[src/rtl/single_cycle_defs.sv]
// Shared definitions for the single-cycle core: load/store unit states and
// the memory access size codes carried in funct3.
package single_cycle_defs;

  typedef enum logic [2:0] {
    LSU_IDLE    = 3'd0,
    LSU_WR_REQ  = 3'd1,
    LSU_WR_RESP = 3'd2,
    LSU_RD_REQ  = 3'd3,
    LSU_RD_RESP = 3'd4,
    LSU_DONE    = 3'd5
  } lsu_state_e;

  typedef enum logic [2:0] {
    MEM_B  = 3'b000,
    MEM_H  = 3'b001,
    MEM_W  = 3'b010,
    MEM_BU = 3'b100,
    MEM_HU = 3'b101
  } mem_size_e;

  localparam logic [1:0] AXI_RESP_OKAY = 2'b00;

  // Unknown size codes are treated as misaligned so they never reach the bus.
  function automatic logic access_misaligned(input logic [2:0] f3, input logic [1:0] lo);
    logic mis;
    case (f3)
      MEM_B, MEM_BU: mis = 1'b0;
      MEM_H, MEM_HU: mis = lo[0];
      MEM_W:         mis = (lo != 2'b00);
      default:       mis = 1'b1;
    endcase
    return mis;
  endfunction

endpackage

[src/rtl/lsu_align.sv]
// Byte-lane steering for the load/store unit: store strobe and lane
// replication, load lane extraction with sign/zero extension.
module lsu_align
  import single_cycle_defs::*;
(
  input  logic [2:0]  st_funct3,
  input  logic [1:0]  st_addr_lo,
  input  logic [31:0] store_data,
  input  logic [2:0]  ld_funct3,
  input  logic [1:0]  ld_addr_lo,
  input  logic [31:0] rdata,
  output logic [3:0]  wstrb,
  output logic [31:0] wdata,
  output logic [31:0] load_fmt,
  output logic        misalign
);

  logic [7:0]  byte_s;
  logic [15:0] half_s;

  assign misalign = access_misaligned(st_funct3, st_addr_lo);

  // Store strobe and data replicated across every lane the size can occupy.
  always_comb begin
    wstrb = 4'h0;
    wdata = 32'h0000_0000;
    case (st_funct3)
      MEM_B, MEM_BU: begin
        wstrb = 4'b0001 << st_addr_lo;
        wdata = {4{store_data[7:0]}};
      end
      MEM_H, MEM_HU: begin
        wstrb = 4'b0011 << st_addr_lo;
        wdata = {2{store_data[15:0]}};
      end
      MEM_W: begin
        wstrb = 4'hF;
        wdata = store_data;
      end
      default: begin
        wstrb = 4'h0;
        wdata = 32'h0000_0000;
      end
    endcase
  end

  // Lane selection for loads.
  always_comb begin
    byte_s = 8'h00;
    case (ld_addr_lo)
      2'd0:    byte_s = rdata[7:0];
      2'd1:    byte_s = rdata[15:8];
      2'd2:    byte_s = rdata[23:16];
      default: byte_s = rdata[31:24];
    endcase
    if (ld_addr_lo[1]) begin
      half_s = rdata[31:16];
    end else begin
      half_s = rdata[15:0];
    end
  end

  // Extension to the register width.
  always_comb begin
    load_fmt = 32'h0000_0000;
    case (ld_funct3)
      MEM_B:   load_fmt = {{24{byte_s[7]}}, byte_s};
      MEM_BU:  load_fmt = {24'h00_0000, byte_s};
      MEM_H:   load_fmt = {{16{half_s[15]}}, half_s};
      MEM_HU:  load_fmt = {16'h0000, half_s};
      MEM_W:   load_fmt = rdata;
      default: load_fmt = 32'h0000_0000;
    endcase
  end

endmodule

[src/rtl/lsu_axi_lite.sv]
// Load/store unit bridging the core's memory stage onto an AXI4-Lite master
// port; stalls the pipeline until the single transaction completes.
module lsu_axi_lite
  import single_cycle_defs::*;
#(
  parameter int         ADDR_W = 32,
  parameter logic [2:0] PROT   = 3'b000
) (
  input  logic              clk,
  input  logic              rst_n,
  input  logic              mem_read,
  input  logic              mem_write,
  input  logic [2:0]        funct3,
  input  logic [31:0]       addr,
  input  logic [31:0]       store_data,
  output logic [31:0]       load_data,
  output logic              lsu_stall,
  output logic              misalign_err,
  output logic              bus_err,
  output logic [ADDR_W-1:0] m_awaddr,
  output logic [2:0]        m_awprot,
  output logic              m_awvalid,
  input  logic              m_awready,
  output logic [31:0]       m_wdata,
  output logic [3:0]        m_wstrb,
  output logic              m_wvalid,
  input  logic              m_wready,
  input  logic [1:0]        m_bresp,
  input  logic              m_bvalid,
  output logic              m_bready,
  output logic [ADDR_W-1:0] m_araddr,
  output logic [2:0]        m_arprot,
  output logic              m_arvalid,
  input  logic              m_arready,
  input  logic [31:0]       m_rdata,
  input  logic [1:0]        m_rresp,
  input  logic              m_rvalid,
  output logic              m_rready
);

  lsu_state_e  state_r, next_state_s;
  logic        aw_done_r, w_done_r;
  logic [31:0] addr_r;
  logic [2:0]  funct3_r;
  logic [3:0]  wstrb_r;
  logic [31:0] wdata_r;
  logic [31:0] load_data_r;
  logic        misalign_err_r, bus_err_r;

  logic        awvalid_s, wvalid_s, aw_hs_s, w_hs_s;
  logic [3:0]  align_wstrb_s;
  logic [31:0] align_wdata_s, align_load_s;
  logic        misalign_s;

  lsu_align u_align (
    .st_funct3  (funct3),
    .st_addr_lo (addr[1:0]),
    .store_data (store_data),
    .ld_funct3  (funct3_r),
    .ld_addr_lo (addr_r[1:0]),
    .rdata      (m_rdata),
    .wstrb      (align_wstrb_s),
    .wdata      (align_wdata_s),
    .load_fmt   (align_load_s),
    .misalign   (misalign_s)
  );

  // Valids come from registered state only, never from the slave's ready.
  assign awvalid_s = (state_r == LSU_WR_REQ) && !aw_done_r;
  assign wvalid_s  = (state_r == LSU_WR_REQ) && !w_done_r;
  assign aw_hs_s   = awvalid_s && m_awready;
  assign w_hs_s    = wvalid_s && m_wready;

  assign m_awaddr  = ADDR_W'({addr_r[31:2], 2'b00});
  assign m_araddr  = ADDR_W'({addr_r[31:2], 2'b00});
  assign m_awprot  = PROT;
  assign m_arprot  = PROT;
  assign m_awvalid = awvalid_s;
  assign m_wvalid  = wvalid_s;
  assign m_wdata   = wdata_r;
  assign m_wstrb   = wstrb_r;
  assign m_bready  = (state_r == LSU_WR_RESP);
  assign m_arvalid = (state_r == LSU_RD_REQ);
  assign m_rready  = (state_r == LSU_RD_RESP);

  assign lsu_stall    = (mem_read || mem_write) && (state_r != LSU_DONE);
  assign load_data    = load_data_r;
  assign misalign_err = misalign_err_r;
  assign bus_err      = bus_err_r;

  // Next-state logic.
  always_comb begin
    next_state_s = state_r;
    case (state_r)
      LSU_IDLE: begin
        if ((mem_read || mem_write) && misalign_s) begin
          next_state_s = LSU_DONE;
        end else if (mem_write) begin
          next_state_s = LSU_WR_REQ;
        end else if (mem_read) begin
          next_state_s = LSU_RD_REQ;
        end else begin
          next_state_s = LSU_IDLE;
        end
      end
      LSU_WR_REQ: begin
        if ((aw_done_r || aw_hs_s) && (w_done_r || w_hs_s)) begin
          next_state_s = LSU_WR_RESP;
        end else begin
          next_state_s = LSU_WR_REQ;
        end
      end
      LSU_WR_RESP: begin
        if (m_bvalid) begin
          next_state_s = LSU_DONE;
        end else begin
          next_state_s = LSU_WR_RESP;
        end
      end
      LSU_RD_REQ: begin
        if (m_arready) begin
          next_state_s = LSU_RD_RESP;
        end else begin
          next_state_s = LSU_RD_REQ;
        end
      end
      LSU_RD_RESP: begin
        if (m_rvalid) begin
          next_state_s = LSU_DONE;
        end else begin
          next_state_s = LSU_RD_RESP;
        end
      end
      LSU_DONE: next_state_s = LSU_IDLE;
      default:  next_state_s = LSU_IDLE;
    endcase
  end

  // State register.
  always_ff @(posedge clk) begin
    if (!rst_n) begin
      state_r <= LSU_IDLE;
    end else begin
      state_r <= next_state_s;
    end
  end

  // Request capture, handshake tracking, load result and error pulses.
  always_ff @(posedge clk) begin
    if (!rst_n) begin
      aw_done_r      <= 1'b0;
      w_done_r       <= 1'b0;
      addr_r         <= 32'h0000_0000;
      funct3_r       <= 3'b000;
      wstrb_r        <= 4'h0;
      wdata_r        <= 32'h0000_0000;
      load_data_r    <= 32'h0000_0000;
      misalign_err_r <= 1'b0;
      bus_err_r      <= 1'b0;
    end else begin
      misalign_err_r <= 1'b0;
      bus_err_r      <= 1'b0;
      case (state_r)
        LSU_IDLE: begin
          if (mem_read || mem_write) begin
            addr_r    <= addr;
            funct3_r  <= funct3;
            wstrb_r   <= align_wstrb_s;
            wdata_r   <= align_wdata_s;
            aw_done_r <= 1'b0;
            w_done_r  <= 1'b0;
            if (misalign_s) begin
              misalign_err_r <= 1'b1;
              if (mem_read) begin
                load_data_r <= 32'h0000_0000;
              end
            end
          end
        end
        LSU_WR_REQ: begin
          aw_done_r <= aw_done_r || aw_hs_s;
          w_done_r  <= w_done_r || w_hs_s;
        end
        LSU_WR_RESP: begin
          if (m_bvalid && (m_bresp != AXI_RESP_OKAY)) begin
            bus_err_r <= 1'b1;
          end
        end
        LSU_RD_RESP: begin
          if (m_rvalid) begin
            if (m_rresp != AXI_RESP_OKAY) begin
              bus_err_r   <= 1'b1;
              load_data_r <= 32'h0000_0000;
            end else begin
              load_data_r <= align_load_s;
            end
          end
        end
        default: begin
          aw_done_r <= aw_done_r;
        end
      endcase
    end
  end

endmodule

[config.mk]
export PLATFORM = ihp-sg13g2
export DESIGN_NAME = lsu_axi_lite
export DESIGN_NICKNAME = d
export VERILOG_FILES = /design/src/rtl/single_cycle_defs.sv /design/src/rtl/lsu_align.sv /design/src/rtl/lsu_axi_lite.sv
export SDC_FILE = /design/constraint.sdc
export NUM_CORES = 1
export LEC_CHECK = 0
export CORE_MARGIN = 20
export CORE_UTILIZATION = 53
export CTS_CLUSTER_SIZE = 5
export DETAILED_ROUTE_END_ITERATION = 8
export DONT_BUFFER_PORTS = 1
export GPL_TIMING_DRIVEN = 0
export HOLD_SLACK_MARGIN = 0.12
export PLACE_DENSITY_LB_ADDON = 0.12
export SLEW_MARGIN = 20
export SYNTH_ARGS = -nofsm -noshare
export SYNTH_HDL_FRONTEND = slang
export SYNTH_SLANG_ARGS = --single-unit
[constraint.sdc]
create_clock -name clk -period 1 [get_ports clk]
set_input_delay 0 -clock clk [delete_from_list [all_inputs] [get_ports clk]]
set_output_delay 0 -clock clk [all_outputs]
set_load 0.02 [all_outputs]
# Yosys cells after proc, flatten, opt, wreduce, memory -nomap -nowiden
# Cells that the tools add are included.
# word_totals
word_cells	87
in_bits	112
ff_bits	110
# op_classes
eq_ne	19
shift	2
n_reduce_logical	28
mux	28
# op_table
operator	n
32-bit 2-to-1 mux	5
32-bit one-hot mux with 5 select lines	1
32-bit one-hot mux with 3 select lines	1
32-bit one-hot mux with 2 select lines	1
8-bit one-hot mux with 3 select lines	1
16-bit 2-to-1 mux	1
3-bit == test, second input constant	5
3-bit one-hot mux with 5 select lines	1
3-bit by 2-bit == test with 1-bit output, second input constant	4
4-bit one-hot mux with 3 select lines	1
2-bit nonzero test	5
3-bit by 1-bit == test with 1-bit output, second input constant	3
3-bit zero test	3
3-bit 2-to-1 mux	3
1-bit logical AND	8
2-bit != test, second input constant	4
1-bit 2-to-1 mux	6
2-bit 2-to-1 mux	3
1-bit one-hot mux with 2 select lines	3
5-bit AND reduction	1
2-bit AND reduction	2
2-bit OR reduction	2
1-bit by 2-bit left shift with 4-bit output, first input constant	1
2-bit by 2-bit left shift with 4-bit output, first input constant	1
other kinds (8)	11

# Logic depth before layout (Yosys ltp)
# Gate-level depths: netlist (run 1).
# logic_depth
word_depth	7
mapped_depth	8

# Hierarchy
# From an unflattened synthesis (run 1), not the netlist that was laid out.
# unflattened
hier_cells	761
area_unflattened_um2	11885.5
# by_module_without_submodules
module	seq_area_each_um2	area_per_inst_um2	n_inst	cells_per_inst
lsu_axi_lite	5388.8	10086.2	1	585
lsu_align	0.0	1799.3	1	176

# Least setup slack after synthesis (run 1)
# No wires, ideal clock.
# synth_path
kind	reg-to-reg
from	register state_r[0]
to	register load_data_r[10], in the netlist load_data[10]
required_ns	0.883
setup_ns	0.117
path_slack_ns	-0.007
path_buffers	3
t_arrival_ns	0.890
stages_incl_launch_ff	9
cell_sequence	dfrbpq_1 -> buf_4 -> nor2_1 -> and2_1 -> nand3_1 -> buf_2 -> buf_2 -> a21oi_1 -> a21o_1
# synth_via
elab_chain_cells	3
# synth_rtl
item	line	source
start, declared	lsu_axi_lite.sv:41	lsu_state_e state_r, next_state_s;
start signal, assigned	lsu_axi_lite.sv:144	state_r <= next_state_s;
3-bit == test or 3-bit zero test (tied branches)	lsu_axi_lite.sv:163	case (state_r)
2-bit != test (no line) or 2-bit nonzero test (tied branches)	--	
5-bit AND reduction (no line)	--	
end signal, assigned	lsu_axi_lite.sv:195	load_data_r <= align_load_s;
end, declared	lsu_axi_lite.sv:47	logic [31:0] load_data_r;
# Parallel ways exist; a longest one is shown, timed or not.
# A chain may end at the register's enable or synchronous reset.

# Worst setup path in the final report (run 1)
# layout_path
from	input port funct3[0]
to	register load_data_r[11], in the netlist load_data[11]
# layout_via
elab_chain_cells	5
# layout_rtl
item	line	source
start, declared	lsu_axi_lite.sv:13	input logic [2:0] funct3,
3-bit by 1-bit == test with 1-bit output, or another cell as far along	single_cycle_defs.sv:27	case (f3)
2-bit OR reduction	single_cycle_defs.sv:27	
1-bit one-hot mux with 3 select lines *	single_cycle_defs.sv:27	
2-bit != test (no line) *	--	
5-bit AND reduction (no line) *	--	
# Every way passes the cells marked *; elsewhere a longest branch is shown, timed or not.

==> results list, run 1 <==
- The run finished, with violations left.
- The final reports fail on hold timing, fanout limit, setup timing.
- Static timing analysis puts the maximum clock frequency at 838 MHz.
- Counting every sink on the clock net gives 110.
- Warning count from the yosys run: 1
- Hold slack final: -0.102 ns
- Total routing usage reported by global routing: 13.7%
* RSZ-0062 raised after global routing: yes
- Routability-driven placement finished with a final weighted congestion of 0.627.
* Chain of cells forming the critical path: buf_16, dlygate4sd3_1, nor4_2, nor2_2, and4_1, nor3_2, buf_8, buf_8, buf_4, a21o_1
- Of the cells placed in the final design, the portion with a size suffix greater than 1 is 26.5%.
- Among all stages on the critical path, the largest delay is contributed by dlygate4sd3_1.
* Flop2flop setup slack: -0.18 ns
* Number of CTS-inserted buffers: 17
- Predominant post-synthesis flop cell: dfrbpq_1
* Finished layout cell area: 16900 µm²
- STA classifies the critical path endpoint as a register.
- Grouping stages by cell kind, the critical path spends the most delay in buffers and inverters.
- The initial antenna violation count was 0.
* # H-tree levels: 4
* Register bit count reported by yosys: 110
- Hold Path Class: primary input to register
* Post-synthesis instance area: 10500 µm²
- Using the TritonRoute via totals, the vias-per-cell ratio works out to 6.28.
* Slew HR: 85.0%
- Wire length of the first global-routing pass: 49300 µm
* Pin count of the biggest net entering global routing: 17
- Area post-placement: 11600 µm²
- In this run the static leakage power is 338 nW.
* Antenna Cells: 0
* Row count: 36
* Drt total wl: 35700 µm
- Total power for the finished layout comes to 17.3 mW.
- The synthesized netlist contains 34 unique library cells.
- The floorplan step defined a die boundary enclosing 32600 µm².
* Tcrit/Tclk final: 119%
- Of all nets on the critical path, the largest fanout is 8.
* Seq/Total Area, Yosys: 51.5%
- After layout, the worst setup slack is -0.194 ns.
- Total via count in the routed design: 6297
- Tap insertion was completed with 0 tapcells.
* Skew-Pair Late Insertion Delay: 0.30 ns
- Initial Utilization: 54.8%
* Count of buffer and inverter cells on the critical path: 5
- Max-fanout violation count: 1
- TritonCTS built the clock tree.
- HPWL after detailed placement: 22800 µm
* Number of port buffers: 0
- Crit path launch type: primary input
- 1st-pass router iterations: 5
- Post-synthesis instance total: 664
- Summed over all layers, the global routing overflow is 0.
- Max-cap violations in this run came to 0.
- Final Slew Violations: 0
- The count of nets left with antenna violations once routing finished came out at 0.
- Critical path's largest stage delay: 0.44 ns
- Critical path's most frequent cell: buf_8
* Tmin final: 1.19 ns
- Hold violation count in the final report: 2
* Max Clock Skew: 0.0127 ns
- Number of failing setup endpoints in the final timing report: 112
- Vias in the first global route: 6066
- Core ar.: 19100 µm²
- Data arrives at the worst endpoint at 1.37 ns.
- CTS root buf: buf_8
- Die Y-Extent: 180 µm
* Maximum vdd ir drop: 12900 µV
- Final core utilization: 88.8%
- For the worst setup path, the data required time is 1.18 ns.
- Boundary Pins: 258
- Routed wire length per instance: 35.6 µm
* Total power density per cell area: 1020 nW/µm²
* Mean cell area of the mapped netlist: 15.8 µm²
- Total number of nets in the final design: 1114
- Die W: 180 µm
- Area grow syn2layout: 61.9%
- After clock tree synthesis, the clock-pin slew on the worst setup and hold paths is 0.03 ns.
- The critical path is of the primary input to register type.
- DRC violations left: 0
- After the first detailed-routing iteration, the DRC count stood at 537.
- Worst Max-Slew Pin Slew: 0.377 ns
- In this run the deepest clock path goes through 2 buffers.
## power by group
part / switching, mW / internal (mW)
registers: 0.600 / 6.88
clock network: 1.27 / 2.40
logic: 2.78 / 3.35
## worst min-delay path, delay by kind of cell
kind | cells | cell delay (ns)
buf+inv | 1 | 0.07
compound gates | 1 | 0.05
simple gates | 1 | 0.04
## synth_stat cells, types with 2 or more instances
library cell,number,area (µm²)
a21o_1,32,406
a22oi_1,35,380
a21oi_1,125,1130
nand3_1,2,18.1
inv_1,5,27.2
buf_4,5,72.6
or2_1,4,36.3
buf_1,100,726
and4_1,2,29.0
nor2_1,36,261
nand2b_1,10,90.7
buf_8,4,94.3
o21ai_1,30,272
buf_2,15,136
dfrbpq_1,110,5390
nor3_1,10,90.7
nor4_1,3,32.7
nand2_1,89,646
mux2_1,9,163
nor2b_1,15,136
and2_1,10,90.7
## state kept, by name, indices dropped and copies added, names as in the netlist
register and count:
addr_r 32, load_data 32, m_wdata 32, m_wstrb 4, funct3_r 3, state_r 3, aw_done_r 1, bus_err 1
misalign_err 1, w_done_r 1
## logic make-up after synthesis
family / share of synthesized area [%]
AOI/OAI and AO/OA: 21.1
buffers and inverters: 10.5
DFF: 51.5
muxes: 1.93
other: 0.139
and+or+nand+nor: 14.8
## metal layers
metal	vias to the layer above	global-route usage (%)	wire, µm
Metal4	11	2.11	3320
Metal3	420	18.5	13600
Metal1	2863	-	-
Metal2	3003	36.4	18700
Metal5	-	0	65
## path summary, 6_finish.rpt
check,start,to,depth (start not counted)
worst max-delay path,funct3[0],load_data[11],10
worst min-delay path,addr[0],addr_r[0],3
worst max register to register,state_r[1],m_wdata[24],8
worst min register to register,addr_r[10],addr_r[10],2
## per-stage QoR
| stage | worst slack [ns] | setup TNS, ns | instances |
|---|---|---|---|
| 2_1_floorplan | 0.00368 | 0 | 782 |
| 4_1_cts | -0.155 | -10.76 | 990 |
| 5_1_grt | -0.277 | -21.36 | 1002 |
| 3_5_place_dp | -0.593 | -42.40 | 823 |
| 6_report | -0.194 | -13.57 | 1002 |
| 3_3_place_gp | -0.171 | -13.49 | 782 |
## placed cells by master (no fill, tap or decap), types with 32 or more instances in the layout
cell / count
a21o_1: 32
a21oi_1: 52
a21oi_2: 73
a22oi_1: 35
buf_1: 120
buf_16: 49
dfrbpq_1: 104
dlygate4sd3_1: 119
nand2_1: 38
nand2_2: 51
tiehi: 110
## repair_timing
| action | CTS | global route |
|---|---|---|
| hold buffers | 116 | 4 |
| setup buffers | 37 | 14 |
| pin swaps | 85 | 51 |
| gates resized for setup | 265 | 66 |
| endpoints found under the setup margin | 114 | 115 |
| endpoints found under the hold margin | 109 | 16 |
## final cells by class
class | count | area [µm²]
flip-flops and latches | 110 | 5400
multi-input cells | 422 | 4660
repair buffers | 207 | 3650
fillers | 518 | 2130
plain buffers | 119 | 1560
tie cells | 120 | 871
clock buffers | 17 | 749
inverters | 5 | 29.0
clock inverters | 2 | 10.9
Note: power is estimated with default switching activity, not from simulation.
==> run 2, diff against run 1 <==
REMOVE_ABC_BUFFERS = 1   (was not set)
clock period = 1.5 ns   (was 1 ns; I/O delays follow)
==> run 2 against run 1 <==
Effect of this change: the flow finishes with violations (fanout limit); die area did not move; sequential power shrank 31%; wire length shrank 21%; critical path depth down 1; sequential share of layout area is 7.9 points higher; cell count shrank 14%; combinational power decreased by 72%; first-iteration DRC count shrank 40%; via count decreased by 17%; register-to-register slack improved by 0.27 ns; count of clock-buffer cells in the layout unchanged; global-route usage fell by 2.7 points; critical endpoint is now m_wdata[31]; largest power group unchanged.
==> results list, run 2 (synthesis results as in run 1) <==
* Result of the run: finished, violations left
- Violations in the final reports: fanout limit
- The part of the total power dissipated in sequential elements is 55.5% (+12 points).
* Final Slew Violations: 0 (unchanged)
* Switching part of the total: 25.7% (-1.2 points)
- The number of tap cells inserted was 0 (unchanged).
- Clock tree sinks: 110 (unchanged)
* Combinational power share: 18.4% (-17 points)
- The final cell utilization of the core was 71.0% (-18 points).
* Achievable Freq: 709 MHz
* CTS root buf: buf_8
- DRC violations left: 0 (unchanged)
- STA classifies the critical path endpoint as a register.
* Die W: 180 µm (unchanged)
- Hold path startpoint: rst_n
* Routed wire length per instance: 32.5 µm (-8.6%)
- Max-fanout violation count: 2 (+1)
* Worst Max-Slew Pin Slew: 0.622 ns (+0.246 ns)
* Most common cell after layout, fill and taps aside: a21oi_1
- Total of max-cap violations: 0 (unchanged)
* Number of failing setup endpoints in the final timing report: 0 (-100%)
* Max FO, Critical Path: 8 (unchanged)
- Via density: 6.05 (-3.8%)
- The final-stage net count was 973 (-13%).
* Boundary Pins: 258 (unchanged)
- Total via count in the routed design: 5206 (-17%)
- The number of placement rows is 36 (unchanged).
- Crit path launch type: register
* Number of CTS-inserted buffers: 17 (unchanged)
- The sum of overflow across all layers after global routing was 0 (unchanged).
- The number of nets still failing antenna checks after routing was 0 (unchanged).
* Total negative setup slack: 0 ns (+13.57 ns)
* Clock tree from TritonCTS: built
* Fraction of final layout cells with drive strength greater than 1: 5.69% (-21 points)
- Post-layout total power: 9.29 mW (-46%)
- Total routing usage reported by global routing: 11.0% (-2.7 points)
- The post-detailed-routing wire length was 28000 µm (-21%).
- Hold Path Class: primary input to register
- The standby leakage power is 453 nW (+34%).
- The net switching power was 2.39 mW (-49%).
- The worst relative slew slack is 75.2% (-9.8 points).
- The worst-case vdd ir drop was 16200 µV (+26%).
- The DRC marker count from the first detailed-route iteration was 323 (-40%).
- Number of buffers on the longest clock path: 2 (unchanged)
* Initial Utilization: 54.8% (unchanged)
- # H-tree levels: 4 (unchanged)
- The placed wire-length estimate after detailed placement came to 20300 µm (-11%).
* Pin count of the biggest net entering global routing: 31 (+14)
* Register area: 5390 µm² (-0.20%)
- The diode insertion count for antenna repair was 0 (unchanged).
* Fill count: 841 (+62%)
- Critical Path RT: 1.66 ns (+0.48 ns)
- Max Clock Skew: 0.00325 ns (-0.00942 ns)
- WP data arrival: 1.57 ns (+0.20 ns)
* Reg2reg path depth: 9 (+1)
* Vias in the first global route: 5130 (-15%)
- The share of power burned in the clock network is 26.1% (+4.9 points).
- Internal cell power: 6.90 mW (-45%)
- Antenna violations before repair: 0 (unchanged)
- The CTS clock-pin slew for the worst setup and hold paths came to 0.03 ns (about the same).
* 1st-pass router iterations: 5 (unchanged)
- In the layout the commonest cells are a21oi_1 (124), dlygate4sd3_1 (119), dfrbpq_1 (110), tiehi (110), nand2_1 (89).
- The endpoint identified for the worst register-to-register timing path is m_wdata[31].
- RSZ-0062 raised after global routing: no
- Die Y-Extent: 180 µm (unchanged)
- Last weighted congestion value of the routability-driven placer: 0.607 (-3.1%)
- The worst register-to-register path begins at state_r[1].
* Tcrit/Tclk final: 94.0%
- Wire length of the first global-routing pass: 39900 µm (-19%)
- Core ar.: 19100 µm² (unchanged)
- Hold violation count in the final report: 0 (-2)
- Flop2flop setup slack: 0.09 ns (+0.27 ns)
* Tmin final: 1.41 ns
- Number of port buffers: 0 (unchanged)
- The setup path with the least slack is of type register to register.
- Total power density per cell area: 686 nW/µm² (-33%)
- Area used by multi-input combinational logic: 3980 µm² (-15%)
- The clock latency on the worst-skew pair came to 0.30 ns (about the same).
- From synthesis to final layout, the design area changed by 29.4%.
- For hold timing, the worst endpoint is load_data[5].
- Hold Path Cell Cnt: 5 (+2)
* Die outline area: 32600 µm² (unchanged)
## run 2: timing repair
action,in CTS,in global routing
gates resized for setup,11,23
pin swaps,1,1
hold buffers,96,25
gates cloned,0,0
setup buffers,2,2
endpoints found under the hold margin,110,27
setup endpoints to repair,61,75
## run 2: worst max path at each step
stage                from            end  cells after the start
6_report       state_r[1]    m_wdata[31]                      9
5_1_grt        state_r[1]    m_wdata[31]                      9
4_1_cts         funct3[0]  load_data[17]                      8
3_5_place_dp   state_r[2]     m_wdata[0]                      8
3_3_place_gp   state_r[2]     m_wdata[7]                      4
2_1_floorplan  state_r[1]     m_wdata[0]                      4
## run 2: per-stage QoR
step | cell area [µm²] | setup slack, ns | hold WS [ns] | instances
after floorplan | 10200 | -3.04 | 0.0865 | 657
after global placement | 10200 | -4.80 | 0.103 | 657
after detailed placement | 10700 | -0.284 | 0.104 | 715
after CTS | 13000 | 0.00220 | -0.215 | 832
after global routing | 13500 | 0.00222 | 0.144 | 861
final | 13500 | 0.0894 | 0.130 | 861
## run 2: power by group through the flow
stage	clock network [mW]	logic (mW)	registers, mW
2_1_floorplan	0	0.763	4.81
3_3_place_gp	0	0.776	4.69
3_5_place_dp	0	1.34	5.20
4_1_cts	2.45	1.59	5.17
5_1_grt	2.55	1.88	5.21
6_report	2.42	1.71	5.16
## run 2: cell type report
cell class | instances | area share, %
Clock buffer | 17 | 5.54
Multi-Input combinational cell | 422 | 29.4
Inverter | 5 | 0.201
Timing Repair Buffer | 185 | 18.6
Tie cell | 120 | 6.43
Clock inverter | 2 | 0.0804
Sequential cell | 110 | 39.8
## run 2: worst max-delay path, stage by stage (launching register included)
cell and delay, ns:
dfrbpq_1 0.18, buf_2 0.13, nor4_2 0.14, buf_2 0.12
buf_1 0.07, buf_1 0.12, buf_2 0.16, buf_2 0.15
o21ai_1 0.08, a21oi_1 0.12
## run 2: metal layers
| layer | vias up | GRT usage, % | routed length, µm |
|---|---|---|---|
| Metal5 | - | 0 | 8 |
| Metal4 | 2 | 0.0960 | 1370 |
| Metal3 | 195 | 17.1 | 12300 |
| Metal2 | 2440 | 28.0 | 14400 |
| Metal1 | 2569 | - | - |
==> run 3, diff against run 2 <==
clock period = 1.82 ns   (was 1.5 ns; I/O delays follow)
==> run 3 against run 2 <==
Effect of this change: count of clock-buffer cells in the layout is the same; cell count grew 1.0%; wire length grew 1.1%; the flow still finishes with violations (fanout limit); register-to-register slack gained 0.05 ns.
==> results list, run 3 (synthesis results as in run 1) <==
* Detail Route Antenna Nets: 0 (unchanged)
- The diode insertion count for antenna repair is 0 (unchanged).
- The sum of overflow across all layers after global routing is 0 (unchanged).
* Number of standard cells in the final layout excluding fillers: 870 (+1.0%)
* HPWL after detailed placement: 20300 µm (unchanged)
* 1st-pass router iterations: 5 (unchanged)
* Reg2reg path depth: 7 (-2)
* Total negative setup slack: 0 ns (unchanged)
* Tmin final: 1.69 ns (+0.275 ns)
* Routed wire length per instance: 32.5 µm (about the same)
- The share of layout cells above drive strength 1 came to 3.10% (-2.6 points).
* Leading cell types in the layout, fill and taps excluded: dlygate4sd3_1 (127), a21oi_1 (125), dfrbpq_1 (110), tiehi (110), nand2_1 (89)
* Area post-placement: 10700 µm² (unchanged)
- Core ar.: 19100 µm² (unchanged)
* Number of tap cells added at floorplan: 0 (unchanged)
* Wire length on Metal4: 1160 µm (-15%)
* Achievable Freq: 593 MHz (-16%)
* Crit path launch type: register
- Finished layout cell area: 13600 µm² (+0.38%)
- Detailed Route Iter0 Violations: 344 (+6.5%)
- The critical path is of the register to register type.
* Total of max-cap violations: 0 (unchanged)
* Total power density per cell area: 560 nW/µm² (-18%)
- Result of the run: finished, violations left
- The initial antenna violation count is 0 (unchanged).
* Metal3 layer wire length in the routed design: 12400 µm (+0.91%)
- The number of max-fanout violations in the final report came to 1 (-1).
* Capturing element type of the critical path: register
* Max FO, Critical Path: 8 (unchanged)
* Worst reg2reg path startpoint: addr_r[1]
- Compared with the post-synthesis result, the final layout area differs by 29.9%.
- Slew HR: 83.0% (+7.8 points)
* Worst Setup EP: load_data[19]
- The part of the cycle the worst path needs came to 92.6% (-1.5 points).
- The slew at the pin with the worst max-slew slack was 0.427 ns (-0.195 ns).
- The via count of the first global-routing pass was 5305 (+3.4%).
* Hold Path Class: primary input to register
* Drt total wl: 28300 µm (+1.1%)
- Via density: 6.08 (+0.52%)
- The number of placed cells counting well taps came to 715 (unchanged).
- The total of buffers placed on input and output ports was 0 (unchanged).
* Last weighted congestion value of the routability-driven placer: 0.607 (unchanged)
- The die width was 180 µm (unchanged).
* Wire length of the first global-routing pass: 41600 µm (+4.3%)
- Critical R2R Capture: load_data[19]
- The final-stage net count is 982 (+0.92%).
- The number of clock buffers inserted by TritonCTS is 17 (unchanged).
* Number of failing setup endpoints in the final timing report: 0 (unchanged)
* Max Clock Skew: 0.00311 ns (-0.000132 ns)
- Register area: 5390 µm² (unchanged)
- The wire length on Metal2 is 14700 µm (+2.7%).
* Initial Utilization: 54.8% (unchanged)
* Number of buffers on the longest clock path: 2 (unchanged)
- The area of the multi-input gates was 3980 µm² (about the same).
- The number of placement rows was 36 (unchanged).
* Maximum vdd ir drop: 9020 µV (-44%)
* Clock tree sinks: 110 (unchanged)
- The CTS clock-pin slew for the worst setup and hold paths was 0.03 ns (about the same).
- CTS root buf: buf_8
* Static leakage power: 453 nW (about the same)
* Final Slew Violations: 0 (unchanged)
- The checks that failed: fanout limit.
- Boundary Pins: 258 (unchanged)
- Skew-Pair Late Insertion Delay: 0.30 ns (about the same)
- Setup repair after global routing left no endpoint under its margin.
- The CTS H-tree depth was 4 (unchanged).
* Total routing usage reported by global routing: 11.4% (+0.43 points)
- The critical path required time is 2.00 ns (+0.34 ns).
- Hold violation count in the final report: 0 (unchanged)
- TritonCTS built the clock tree.
* Crit. Startpoint: addr_r[1]
- Fill count: 829 (-1.4%)
- The total chip power is 7.61 mW (-18%).
- The routed via count is 5288 (+1.6%).
* Pin count of the biggest net entering global routing: 29 (-6.5%)
- The arrival time of the worst setup path was 1.86 ns (+0.29 ns).
- The area enclosed by the die boundary came to 32600 µm² (unchanged).
- DRC violations left: 0 (unchanged)
- Most common cell after layout, fill and taps aside: dlygate4sd3_1
- The vertical die dimension came to 180 µm (unchanged).
- Flop2flop setup slack: 0.13 ns (+0.05 ns)
- Final core utilization: 71.2% (+0.27 points)
[run 3: worst min-delay path by stage]
stage                startpoint            end  slack [ns]  depth (start not counted)
global route              rst_n    m_wdata[26]        0.15                          3
detailed placement        rst_n    m_wdata[25]        0.10                          2
finish              m_rdata[31]  load_data[15]        0.14                          4
floorplan                 rst_n     m_wstrb[3]        0.09                          1
global placement          rst_n     m_wdata[9]        0.10                          2
CTS                 m_rdata[31]  load_data[15]        0.12                          4
[run 3: timing repair]
item,CTS,global route
hold endpoints to repair,110,0
gates resized for setup,0,6
setup buffers,0,0
hold buffers,127,0
setup endpoints to repair,0,33
[run 3: layer usage]
layer   share of wire, %  vias to the layer above  global-route usage [%]
Metal1                 -                     2591                       -
Metal5             0.071                        -                       0
Metal3                44                      222                    17.3
Metal4               4.1                        4                   0.110
Metal2                52                     2471                    29.6
[run 3: cell type report]
cell class | count | area share (%)
flip-flops and latches | 110 | 39.7
multi-input cells | 422 | 29.3
repair buffers | 194 | 18.9
tie cells | 120 | 6.41
clock buffers | 17 | 5.52
inverters | 5 | 0.200
clock inverters | 2 | 0.0801
[run 3: critical path, cell delays in order (launching register included)]
cell	delay (ns)
dfrbpq_1	0.19
buf_1	0.22
mux2_1	0.27
a22oi_1	0.17
buf_1	0.23
buf_1	0.23
a21oi_1	0.13
a21o_1	0.14
[run 3: power breakdown]
part / switching (mW) / internal, mW
combinational: 0.823 / 0.550
clock: 0.668 / 1.32
sequential: 0.472 / 3.78
total: 1.96 / 5.65
[run 3: stage by stage]
step / hold slack (ns) / worst slack, ns
6_report: 0.145 / 0.135
5_1_grt: 0.146 / 0.0175
4_1_cts: 0.124 / 0.00548
3_5_place_dp: 0.104 / 0.0365
3_3_place_gp: 0.103 / -4.48
2_1_floorplan: 0.0865 / -2.72
